`config.mk`:
```
export PLATFORM = asap7
export DESIGN_NAME = pm_loader
export DESIGN_NICKNAME = d
export VERILOG_FILES = /design/src/rtl/pm_loader.sv
export SDC_FILE = /design/constraint.sdc
export NUM_CORES = 1
export LEC_CHECK = 0
export BUFFER_PORTS_ARGS = -buffer_cell BUFx2_ASAP7_75t_R
export CORE_ASPECT_RATIO = 2
export CORE_MARGIN = 0.75
export CORE_UTILIZATION = 46
export CORNER = TC
export CTS_CLUSTER_DIAMETER = 8
export DETAILED_ROUTE_END_ITERATION = 10
export MAX_ROUTING_LAYER = M5
export PLACE_DENSITY_LB_ADDON = 0.08
export SETUP_SLACK_MARGIN = 30.0
export SYNTH_ARGS = -nofsm -noshare
export SYNTH_HDL_FRONTEND = slang
export SYNTH_SLANG_ARGS = --single-unit
```
`constraint.sdc`:
```
# times in ps, capacitances in fF
create_clock -name CLK -period 320 [get_ports CLK]
set_clock_uncertainty 10 [all_clocks]
set_input_delay 32 -clock CLK [delete_from_list [all_inputs] [get_ports CLK]]
set_output_delay 32 -clock CLK [all_outputs]
set_load 2 [all_outputs]
```
`src/rtl/pm_loader.sv`:
```
// Program-memory loader and run sequencer for the MIPS2 core: streams words into PM, releases
// core reset, times the run. Define PM_LOADER_CHECKSUM_EN to add a running sum of written words.
module pm_loader #(
    parameter int unsigned DATA_W     = 32,
    parameter int unsigned ADDR_W     = 32,
    parameter int unsigned DEPTH      = 32,
    parameter int unsigned ADDR_STEP  = 4,
    parameter int unsigned CYC_W      = 32,
    parameter int unsigned MAX_CYCLES = 1000
) (
    input  logic                     CLK,
    input  logic                     RESET_N,
    input  logic                     I_START,
    input  logic [$clog2(DEPTH)-1:0] I_BASE_IDX,
    input  logic [$clog2(DEPTH):0]   I_LEN,
    input  logic                     I_ABORT,
    input  logic                     I_VALID,
    input  logic [DATA_W-1:0]        I_DATA,
    output logic                     O_READY,
    output logic                     O_PM_WR,
    output logic [DATA_W-1:0]        O_PM_WR_DATA,
    output logic [ADDR_W-1:0]        O_PM_WR_ADDR,
    output logic                     O_CORE_RESET,
    input  logic                     I_FINISHED,
    output logic                     O_BUSY,
    output logic                     O_DONE,
    output logic                     O_TIMEOUT,
    output logic                     O_ERR,
    output logic [CYC_W-1:0]         O_CYCLES,
    output logic [DATA_W-1:0]        O_CHECKSUM
);

    localparam int unsigned IDX_W = $clog2(DEPTH);
    localparam logic [IDX_W+1:0] DepthW = (IDX_W + 2)'(DEPTH);
    // Wraps to all-ones when MAX_CYCLES is 0; the compare is gated off in that case.
    localparam logic [CYC_W-1:0] CycLast = CYC_W'(MAX_CYCLES - 1);

    typedef enum logic [2:0] {
        StIdle,
        StLoad,
        StRelease,
        StRun,
        StDone,
        StTimeout,
        StErr
    } state_e;

    state_e              r_state;
    state_e              w_state_next;

    logic [IDX_W-1:0]    r_idx;
    logic [IDX_W:0]      r_remaining;
    logic                r_wr;
    logic [DATA_W-1:0]   r_wr_data;
    logic [ADDR_W-1:0]   r_wr_addr;
    logic [CYC_W-1:0]    r_cycles;

    logic                w_can_start;
    logic                w_start;
    logic                w_range_err;
    logic [IDX_W+1:0]    w_end;
    logic                w_ready;
    logic                w_accept;
    logic                w_timeout;
    logic                w_count;

    // State register
    always_ff @(posedge CLK or negedge RESET_N) begin
        if (!RESET_N) begin
            r_state <= StIdle;
        end else begin
            r_state <= w_state_next;
        end
    end

    // Next state and outputs
    always_comb begin
        w_state_next = r_state;
        w_can_start  = 1'b0;
        w_start      = 1'b0;
        w_end        = {2'b00, I_BASE_IDX} + {1'b0, I_LEN};
        w_range_err  = 1'b0;
        w_ready      = 1'b0;
        w_accept     = 1'b0;
        w_timeout    = 1'b0;
        w_count      = 1'b0;

        O_READY      = 1'b0;
        O_PM_WR      = r_wr;
        O_PM_WR_DATA = r_wr_data;
        O_PM_WR_ADDR = r_wr_addr;
        O_CORE_RESET = 1'b1;
        O_BUSY       = 1'b0;
        O_DONE       = 1'b0;
        O_TIMEOUT    = 1'b0;
        O_ERR        = 1'b0;
        O_CYCLES     = r_cycles;

        w_can_start = (r_state == StIdle) || (r_state == StDone) ||
                      (r_state == StTimeout) || (r_state == StErr);
        w_start     = I_START && w_can_start && !I_ABORT;
        w_range_err = w_end > DepthW;
        w_ready     = (r_state == StLoad) && (r_remaining != '0);
        w_accept    = w_ready && I_VALID && !I_ABORT;
        w_timeout   = (MAX_CYCLES != 0) && (r_cycles == CycLast);
        w_count     = (r_state == StRun) && !I_FINISHED && !w_timeout && (r_cycles != '1);

        if (I_ABORT) begin
            w_state_next = StIdle;
        end else if (w_start) begin
            if (w_range_err) begin
                w_state_next = StErr;
            end else if (I_LEN == '0) begin
                w_state_next = StRelease;
            end else begin
                w_state_next = StLoad;
            end
        end else begin
            case (r_state)
                // remaining hits 0 in the cycle the last write is presented
                StLoad:    if (r_remaining == '0) w_state_next = StRelease;
                StRelease: w_state_next = StRun;
                StRun: begin
                    if (I_FINISHED) begin
                        w_state_next = StDone;
                    end else if (w_timeout) begin
                        w_state_next = StTimeout;
                    end
                end
                default:   w_state_next = r_state;
            endcase
        end

        O_READY      = w_ready;
        O_CORE_RESET = !((r_state == StRun) || (r_state == StDone));
        O_BUSY       = (r_state == StLoad) || (r_state == StRun);
        O_DONE       = (r_state == StDone);
        O_TIMEOUT    = (r_state == StTimeout);
        O_ERR        = (r_state == StErr);
    end

    // Load pointer, one-deep write stage and run counter
    always_ff @(posedge CLK or negedge RESET_N) begin
        if (!RESET_N) begin
            r_idx       <= '0;
            r_remaining <= '0;
            r_wr        <= 1'b0;
            r_wr_data   <= '0;
            r_wr_addr   <= '0;
            r_cycles    <= '0;
        end else begin
            r_wr <= w_accept;
            if (w_accept) begin
                r_wr_data   <= I_DATA;
                r_wr_addr   <= ADDR_W'(r_idx) * ADDR_W'(ADDR_STEP);
                r_idx       <= r_idx + 1'b1;
                r_remaining <= r_remaining - 1'b1;
            end
            if (I_ABORT) begin
                r_remaining <= '0;
                r_cycles    <= '0;
            end else if (w_start) begin
                r_idx       <= I_BASE_IDX;
                r_remaining <= w_range_err ? '0 : I_LEN;
                r_cycles    <= '0;
            end else if (w_count) begin
                r_cycles <= r_cycles + 1'b1;
            end
        end
    end

`ifdef PM_LOADER_CHECKSUM_EN
    logic [DATA_W-1:0] r_csum;

    always_ff @(posedge CLK or negedge RESET_N) begin
        if (!RESET_N) begin
            r_csum <= '0;
        end else if (I_ABORT || w_start) begin
            r_csum <= '0;
        end else if (r_wr) begin
            r_csum <= r_csum + r_wr_data;
        end
    end

    assign O_CHECKSUM = r_csum;
`else
    assign O_CHECKSUM = '0;
`endif

endmodule

```
==> impl_metrics.toml, run 1 <==
[status]
outcome = "finished, violations left"
violations = "negative hold slack, negative setup slack"

[floorplanning]
rows = 66
die_w_microns = 10.4
floorplan.initialDensity_pct = 46.4
pin_count = 184
die_h_microns = 19.4
core-area_sq_um = 159
die_area_sq_um = 203

[grt]
grt_util_all_layers_pct = 13.9
grt_overflow = 0
grt_pass1_wl_microns = 2870
grt_pass1_vias = 6053
grt_max_degree = 66

[clock_network]
cts_buffers = 9
h-tree-depth = 3
root_buffer = "BUFx4"
clkTransAtPathRegs_ps = 27
clockBufferDepth = 2
clock_sinks = 84
clkLatencyLatePin_ps = 66
cts_tree = "done"

[setup_path]
crit_arrival_ps = 373
r2r_start = "O_CYCLES[10]"
crit_family = "simple AND/OR/NAND/NOR gates"
cpMostUsedCell = "OR4x1"
start_kind = "register"
end_kind = "register"
slowest_stage = "DFFASRHQNx1"
max_stage_delay_ps = 65
critPathKind = "register to register"
critPathMaxFanout = 4
startpoint = "O_CYCLES[10]"
cp.required_ps = 359
critPathBufInv = 0
crit_chain = "OR4x1 > OR4x1 > OR4x1 > OR5x1 > NOR3x1 > OA21x2"

[timing]
finalSetupTns_ps = -138
worst_slew_pin_slew_ps = 137
rsz0062_at_grt = "true"
min_period_ps = 334
timing.hold.ws_ps = -1.41
max_freq_mhz = 3000
hold_viol = 3
setup_viol = 23
slew_violations = 0
period_share_pct = 104
setup_ws_ps = -13.5
slew_headroom_pct = 57.1

[cells_and_area]
final_core_util_pct = 68.1
drive_gt1_share_pct = 45.0
fillCellCount = 932
final_cell_area_sq_um = 108
nets = 1002
diodes = 0
area_growth_syn_to_layout_pct = 46.9

[routing]
drc = 0
post_drt_wl_per_cell_microns = 1.70
vias_per_cell = 6.09
route.vias.total = 6642
drt-total-wl_microns = 1860
first_pass_iters = 3
final_antenna_net_count = 0
drt_iter0_drc = 190

[placement]
hpwl_microns = 1250
port_buffers = 124
place_area_sq_um = 93.2
place_ws_ps = -15.2
gp_congestion = 0.631

[job]
max_cap_violations = 0

[synth]
synth_common_cells = "84 x DFFASRHQNx1, 83 x INVx1, 82 x BUFx2"
synth_area_sq_um = 73.7
yosys.area.top_type = "DFFASRHQNx1"
ys.warnings.count = 1
dominantRegCellSynth = "DFFASRHQNx1"
ys_ff_latch = 84
ys_seq_area_share_pct = 43.2
yosysTopAreaCellShare_pct = 43.2
yosysUniqueCellTypes = 40
syn_area_per_cell_sq_um = 0.131
yosysMostFrequentCell = "DFFASRHQNx1"
synth.area.top_cells = "DFFASRHQNx1 43%, AO21x1 8.2%, BUFx2 8.1%"
synth_cells = 561
async_flop_share_pct = 100

[power_and_ir_drop]
leakagePower_nw = 96.7
peakVddDrop_v = 0.00422
power.density_mw_per_mm2 = 10400

[worst_hold_path]
min_path_type = "primary input to async pin"
## metal layers
metal	wire length, microns	GRT usage (%)	vias to the layer above
M3	934	21.5	462
M1	-	-	2509
M6	0	-	0
M4	156	2.25	125
M2	670	24.1	3546
M7	0	-	-
M5	95	4.57	0
## per-stage QoR
stage	hold slack (ps)	total power, W	instances
after floorplan	0.837	0.000714	702
after global placement	38.2	0.000837	942
after detailed placement	38.8	0.000838	942
after CTS	0.0814	0.00109	1057
after global routing	0.380	0.00117	1090
final	-1.41	0.00113	1090
## cells by family (layout without fill, tap and decap cells)
logic type      count (synthesis)  count (layout)  synth area share (%)
compound gates                149             149                  22.1
simple gates                  149             151                  19.3
other cells                     2             143                 0.119
xor+xnor                        6               6                  1.31
buf+inv                       170             424                  13.8
fa+ha+maj                       1               1                 0.178
flops                          84              84                  43.2
## report_power, final
group	switching, W	internal (W)
sequential	0.0000331	0.000334
clock	0.000113	0.0000749
combinational	0.000289	0.000283
## path summary, 6_finish.rpt
path / to / slack [ps] / depth (start not counted)
setup reg to reg: O_CYCLES[27] / -14 / 6
min in group CLK: O_PM_WR_DATA[25] / 5 / 4
hold / removal: O_CYCLES[1] / -1 / 4
hold reg to reg: O_PM_WR_DATA[2] / 59 / 2
setup / recovery: O_CYCLES[27] / -14 / 6
max in group asynchronous: O_PM_WR_ADDR[3] / 245 / 4
## tightest hold or removal path, cell delays in order
cell and delay, ps:
BUFx2 13, BUFx2 16, BUFx2 19, BUFx10 28
## flip-flops by register name (all words and copies together) (netlist names)
register      count
r_remaining       6
O_CYCLES         32
r_state           3
O_PM_WR_DATA     32
r_idx             5
O_PM_WR           1
O_PM_WR_ADDR      5
## cell type report
cell class                 count  area [sq um]  area share (%)
multi-input combinational    307          33.1            30.6
clock buffer                  12          1.24            1.15
tie                          143          6.25            5.78
clock inverter                 4         0.408           0.377
timing repair buffer         325          27.8            25.7
sequential                    84          31.8            29.4
inverter                      83          3.73            3.45
tap                          132          3.85            3.56
## cells in the final DEF (no fill, tap or decap), drive strengths merged, types with 2 or more instances in the layout
cell | synthesis | final
OA211 | 18 | 18
AND2 | 12 | 12
OR2 | 10 | 10
OA21 | 17 | 17
NOR3 | 3 | 4
AO221 | 2 | 2
OR4 | 13 | 13
AO21 | 69 | 69
AOI211 | 9 | 9
OR5 | 8 | 8
NOR2 | 8 | 9
AO22 | 2 | 2
XNOR2 | 5 | 5
AOI21 | 13 | 13
TIEHI | 1 | 84
AO32 | 2 | 2
NAND2 | 12 | 12
INV | 83 | 87
AOI221 | 3 | 3
DFFASRHQN | 84 | 84
OR3 | 16 | 16
AND4 | 11 | 11
AND3 | 52 | 52
TIELO | 1 | 59
AND5 | 3 | 3
BUF | 87 | 337
OAI21 | 9 | 9
## what timing repair did
item,CTS,global route
setup buffers,25,19
resized for setup,31,36
pin swaps,34,39
cloned,4,3
endpoints found under the setup margin,51,51
hold buffers,70,11
hold endpoints to repair,64,11
Power figures use the tool's default switching activity.
==> run 2: changes to the inputs <==
- CORE_UTILIZATION: 46 -> 25
==> run 2 against run 1 <==
Setup slack got worse by 2.8 ps. Fmax down 0.83%. Largest power group unchanged. Final area decreased by 1.7%. Global-route usage is 3.7 points lower. Clock-buffer cell count rose by 4. Critical path type unchanged. Via count down 4.0%. The run ends with negative setup slack unresolved. Final cell count up 0.18%.
==> impl_metrics.toml, run 2 (same netlist as run 1, synthesis figures left out) <==
[status]
outcome = "finished, violations left"
violations = "negative setup slack"

[timing]
min_period_ps = 336
hold_viol = 0
worst_slew_pin_slew_ps = 113
period_share_pct = 105
setup_ws_ps = -16.3
rsz0062_at_grt = "true"
slew_headroom_pct = 64.6
slew_violations = 0
finalSetupTns_ps = -247
max_freq_mhz = 2970
setup_viol = 32

[routing]
highest_layer = "M5"
dr_wl_m4_microns = 153
vias_per_cell = 5.84
drt-total-wl_microns = 2240
route.vias.total = 6374
final_antenna_net_count = 0
post_drt_wl_per_cell_microns = 2.05
wl_m2_microns = 790
first_pass_iters = 3
drc = 0
drt_iter0_drc = 136
wl_m3_microns = 1220

[clock_network]
h-tree-depth = 3
clkTransAtPathRegs_ps = 17
clkLatencyLatePin_ps = 56
cts_tree = "done"
root_buffer = "BUFx8"
cts_buffers = 9
clockBufferDepth = 2
clock_sinks = 84

[worst_hold_path]
min_path_type = "primary input to register"

[placement]
hpwl_microns = 1690
place_area_sq_um = 96.7
port_buffers = 124
place_ws_ps = -23.9
gp_congestion = 0.570

[floorplanning]
die_h_microns = 25.8
pin_count = 184
core-area_sq_um = 291
die_area_sq_um = 351
die_w_microns = 13.6
floorplan.initialDensity_pct = 25.3
rows = 89

[cells_and_area]
area_growth_syn_to_layout_pct = 44.4
layout_commonest_cell = "BUFx2"
final_cell_area_sq_um = 106
nets = 958
final_cell_mix = "162 x BUFx2, 100 x BUFx3, 84 x DFFASRHQNx1, 84 x TIEHIx1, 81 x INVx1"
diodes = 0
final_core_util_pct = 36.6
drive_gt1_share_pct = 42.2

[job]
max_cap_violations = 0

[setup_path]
crit_arrival_ps = 376
r2r_start = "O_CYCLES[10]"
critPathKind = "register to register"
cp.required_ps = 360
r2r_slack_ps = -16
critPathMaxFanout = 5
start_kind = "register"
r2r_end = "O_CYCLES[28]"
end_kind = "register"
r2r_cells = 5
cp-endpoint = "O_CYCLES[28]"
startpoint = "O_CYCLES[10]"

[grt]
grt_pass1_wl_microns = 3350
grt_util_all_layers_pct = 10.3
grt_pass1_vias = 6084
grt_overflow = 0
grt_max_degree = 50

[power_and_ir_drop]
leakagePower_nw = 92.4
peakVddDrop_v = 0.00253
power.density_mw_per_mm2 = 11000
[run 2: worst min path at each step]
stage	start	end	depth (start not counted)
2_1_floorplan	RESET_N	O_CYCLES[0]	0
6_report	I_ABORT	r_state[2]	3
5_1_grt	I_DATA[20]	O_PM_WR_DATA[20]	3
4_1_cts	I_ABORT	r_state[2]	3
3_3_place_gp	RESET_N	O_PM_WR_ADDR[6]	1
3_5_place_dp	RESET_N	O_PM_WR_ADDR[6]	1
[run 2: where the power goes]
part	internal, W	switching [W]	total [W]
Clock	0.000149	0.000110	0.000259
Combinational	0.000254	0.000285	0.000539
Sequential	0.000336	0.0000316	0.000368
Total	0.000739	0.000426	0.00117
[run 2: final cells by class]
type                            count  area, sq um
Multi-Input combinational cell    306         33.0
Tap cell                          178         5.19
Timing Repair Buffer              282         23.9
Clock buffer                       16         2.52
Inverter                           83         3.69
Sequential cell                    84         31.8
Tie cell                          143         6.25
Fill cell                        1565          184
[run 2: critical path, stage by stage (launching register included)]
cell and delay [ps]:
DFFASRHQNx1 62, OR4x1 52, OR4x2 60, OR4x1 44, OR5x1 60, OA211x2 39
[run 2: routing by layer]
layer  track usage, %  up-vias
M1                  -     2419
M2               15.5     3543
M3               17.6      345
M5               2.89        0
M7                  -        -
M4               1.91       67
M6                  -        0
[run 2: metrics by stage]
step                      total power (W)  cells  hold WS [ps]
after CTS                         0.00116   1086         0.946
after floorplan                  0.000714    702         0.837
after detailed placement         0.000867   1009          19.5
after global placement           0.000867   1009          19.4
final                             0.00117   1092          4.67
after global routing              0.00121   1092          1.70
[run 2: timing repair]
action	in CTS	in global routing
hold buffers	38	0
setup endpoints to repair	41	61
setup buffers	20	6
cloned	3	0
endpoints found under the hold margin	44	0
resized for setup	25	12
pin swaps	25	15
==> run 3: changes to the inputs <==
- CELL_PAD_IN_SITES_DETAIL_PLACEMENT: default -> 1
- CELL_PAD_IN_SITES_GLOBAL_PLACEMENT: default -> 2
- CTS_CLUSTER_DIAMETER: 8 -> 20
==> run 3 against run 2 <==
The run still ends with negative setup slack unresolved. Worst hold slack lost 2.5 ps. Critical path depth grew 1. Largest power group unchanged. Die area is the same.
==> impl_metrics.toml, run 3 (same netlist as run 1, synthesis figures left out) <==
[grt]
grt_max_degree = 36
grt_pass1_vias = 6656
grt_util_all_layers_pct = 11.3
grt_pass1_wl_microns = 3670
grt_overflow = 0

[power_and_ir_drop]
finalPower_w = 0.00117
leakagePower_nw = 96.5
peakVddDrop_v = 0.00296
power.density_mw_per_mm2 = 10800

[timing]
slew_headroom_pct = 72.1
max_freq_mhz = 2990
setup_viol = 24
rsz0062_at_grt = "true"
period_share_pct = 105
setup_ws_ps = -14.8
worst_slew_pin_slew_ps = 89.1
slew_violations = 0
hold_viol = 0
min_period_ps = 335

[floorplanning]
die_area_sq_um = 351
floorplan.initialDensity_pct = 25.3
core-area_sq_um = 291
die_h_microns = 25.8
rows = 89
die_w_microns = 13.6
pin_count = 184

[setup_path]
crit_chain = "OR4x1 > OR4x1 > OR4x1 > OR5x1 > NOR3x1 > OA21x2"
end_kind = "register"
startpoint = "O_CYCLES[9]"
path_depth = 6
crit_arrival_ps = 364
slowest_stage = "DFFASRHQNx1"
critPathMaxFanout = 5
r2r_start = "O_CYCLES[9]"
r2r_cells = 6
cpMostUsedCell = "OR4x1"
crit_family = "simple AND/OR/NAND/NOR gates"
max_stage_delay_ps = 64
start_kind = "register"
cp.required_ps = 350
critPathBufInv = 0
critPathKind = "register to register"

[cells_and_area]
layout_commonest_cell = "BUFx2"
nets = 968
final_cells = 1102
area_growth_syn_to_layout_pct = 46.9
final_core_util_pct = 37.2
final_cell_mix = "161 x BUFx2, 97 x BUFx3, 84 x DFFASRHQNx1, 84 x TIEHIx1, 80 x INVx1"
drive_gt1_share_pct = 43.2
diodes = 0

[placement]
gp_congestion = 0.579
hpwl_microns = 1890
port_buffers = 124
placed_cells = 1018

[routing]
post_drt_wl_per_cell_microns = 2.23
final_antenna_net_count = 0
drt_iter0_drc = 143
drc = 0
first_pass_iters = 3
vias_per_cell = 5.89
route.vias.total = 6487
drt-total-wl_microns = 2460

[worst_hold_path]
min_path_type = "primary input to async pin"

[clock_network]
clkTransAtPathRegs_ps = 19
root_buffer = "BUFx8"
h-tree-depth = 3
cts_tree = "done"
clkLatencyLatePin_ps = 57
clock_sinks = 84
cts_buffers = 9
clockBufferDepth = 2

[status]
violations = "negative setup slack"
outcome = "finished, violations left"

[job]
max_cap_violations = 0
[run 3: changes by cell type in the layout (fill, tap and decap cells not counted), moves of 3 or more]
cell	before	now
BUFx3	100	97
BUFx8	12	9
INVx5	0	3
BUFx6f	19	28
[run 3: power by group]
group / internal [W] / total [W] / switching, W / leakage, nW
sequential: 0.000335 / 0.000367 / 0.0000313 / 12.8
combinational: 0.000263 / 0.000559 / 0.000296 / 80.7
clock: 0.000110 / 0.000243 / 0.000133 / 3.06
total: 0.000707 / 0.00117 / 0.000460 / 96.5
[run 3: path summary, 6_finish.rpt]
path | end | slack, ps
worst max-delay path | O_CYCLES[27] | -15
worst min-delay path | O_PM_WR_ADDR[6] | 2
worst max register to register | O_CYCLES[27] | -15
worst min register to register | O_PM_WR_DATA[17] | 59
max in group asynchronous | O_PM_WR_DATA[1] | 258
min in group CLK | r_remaining[0] | 3
[run 3: metrics by stage]
stage          cell area [sq um]  worst slack [ps]  hold WS, ps  TNS (ps)
6_report                     108             -14.8         2.21      -158
2_1_floorplan               80.5             -30.2        0.837      -235
5_1_grt                      108             -21.5        0.559      -407
3_5_place_dp                97.6             -22.3         28.2      -257
3_3_place_gp                97.6             -22.0         28.1      -246
4_1_cts                      107             -13.4        0.180      -150
[run 3: final cells by class]
| class | instances | area, sq um |
|---|---|---|
| timing repair buffer | 292 | 25.4 |
| clock inverter | 7 | 0.933 |
| sequential | 84 | 31.8 |
| inverter | 83 | 3.73 |
| clock buffer | 9 | 1.57 |
| fill | 1834 | 182 |
| tap | 178 | 5.19 |
| multi-input combinational | 306 | 33.2 |
| tie | 143 | 6.25 |
[run 3: tightest hold or removal path: cells and delay by family]
family   cells  cell delay [ps]
buf+inv      3               70
[run 3: metal layers]
metal  global-route usage (%)  share of wire (%)  wire [microns]  up-vias
M7                          -                  0               0        -
M6                          -                  0               0        0
M5                       3.06                3.3              82        0
M4                       1.42                5.2             128       83
M3                       21.4                 59            1450      322
M2                       15.5                 32             796     3641
M1                          -                  -               -     2441
[run 3: repair_timing]
| item | in CTS | in global routing |
|---|---|---|
| setup buffers | 21 | 5 |
| resized for setup | 38 | 21 |
| hold buffers | 38 | 1 |
| hold endpoints to repair | 45 | 1 |
| setup endpoints to repair | 48 | 43 |
| pin swaps | 53 | 24 |
| gates cloned | 3 | 0 |
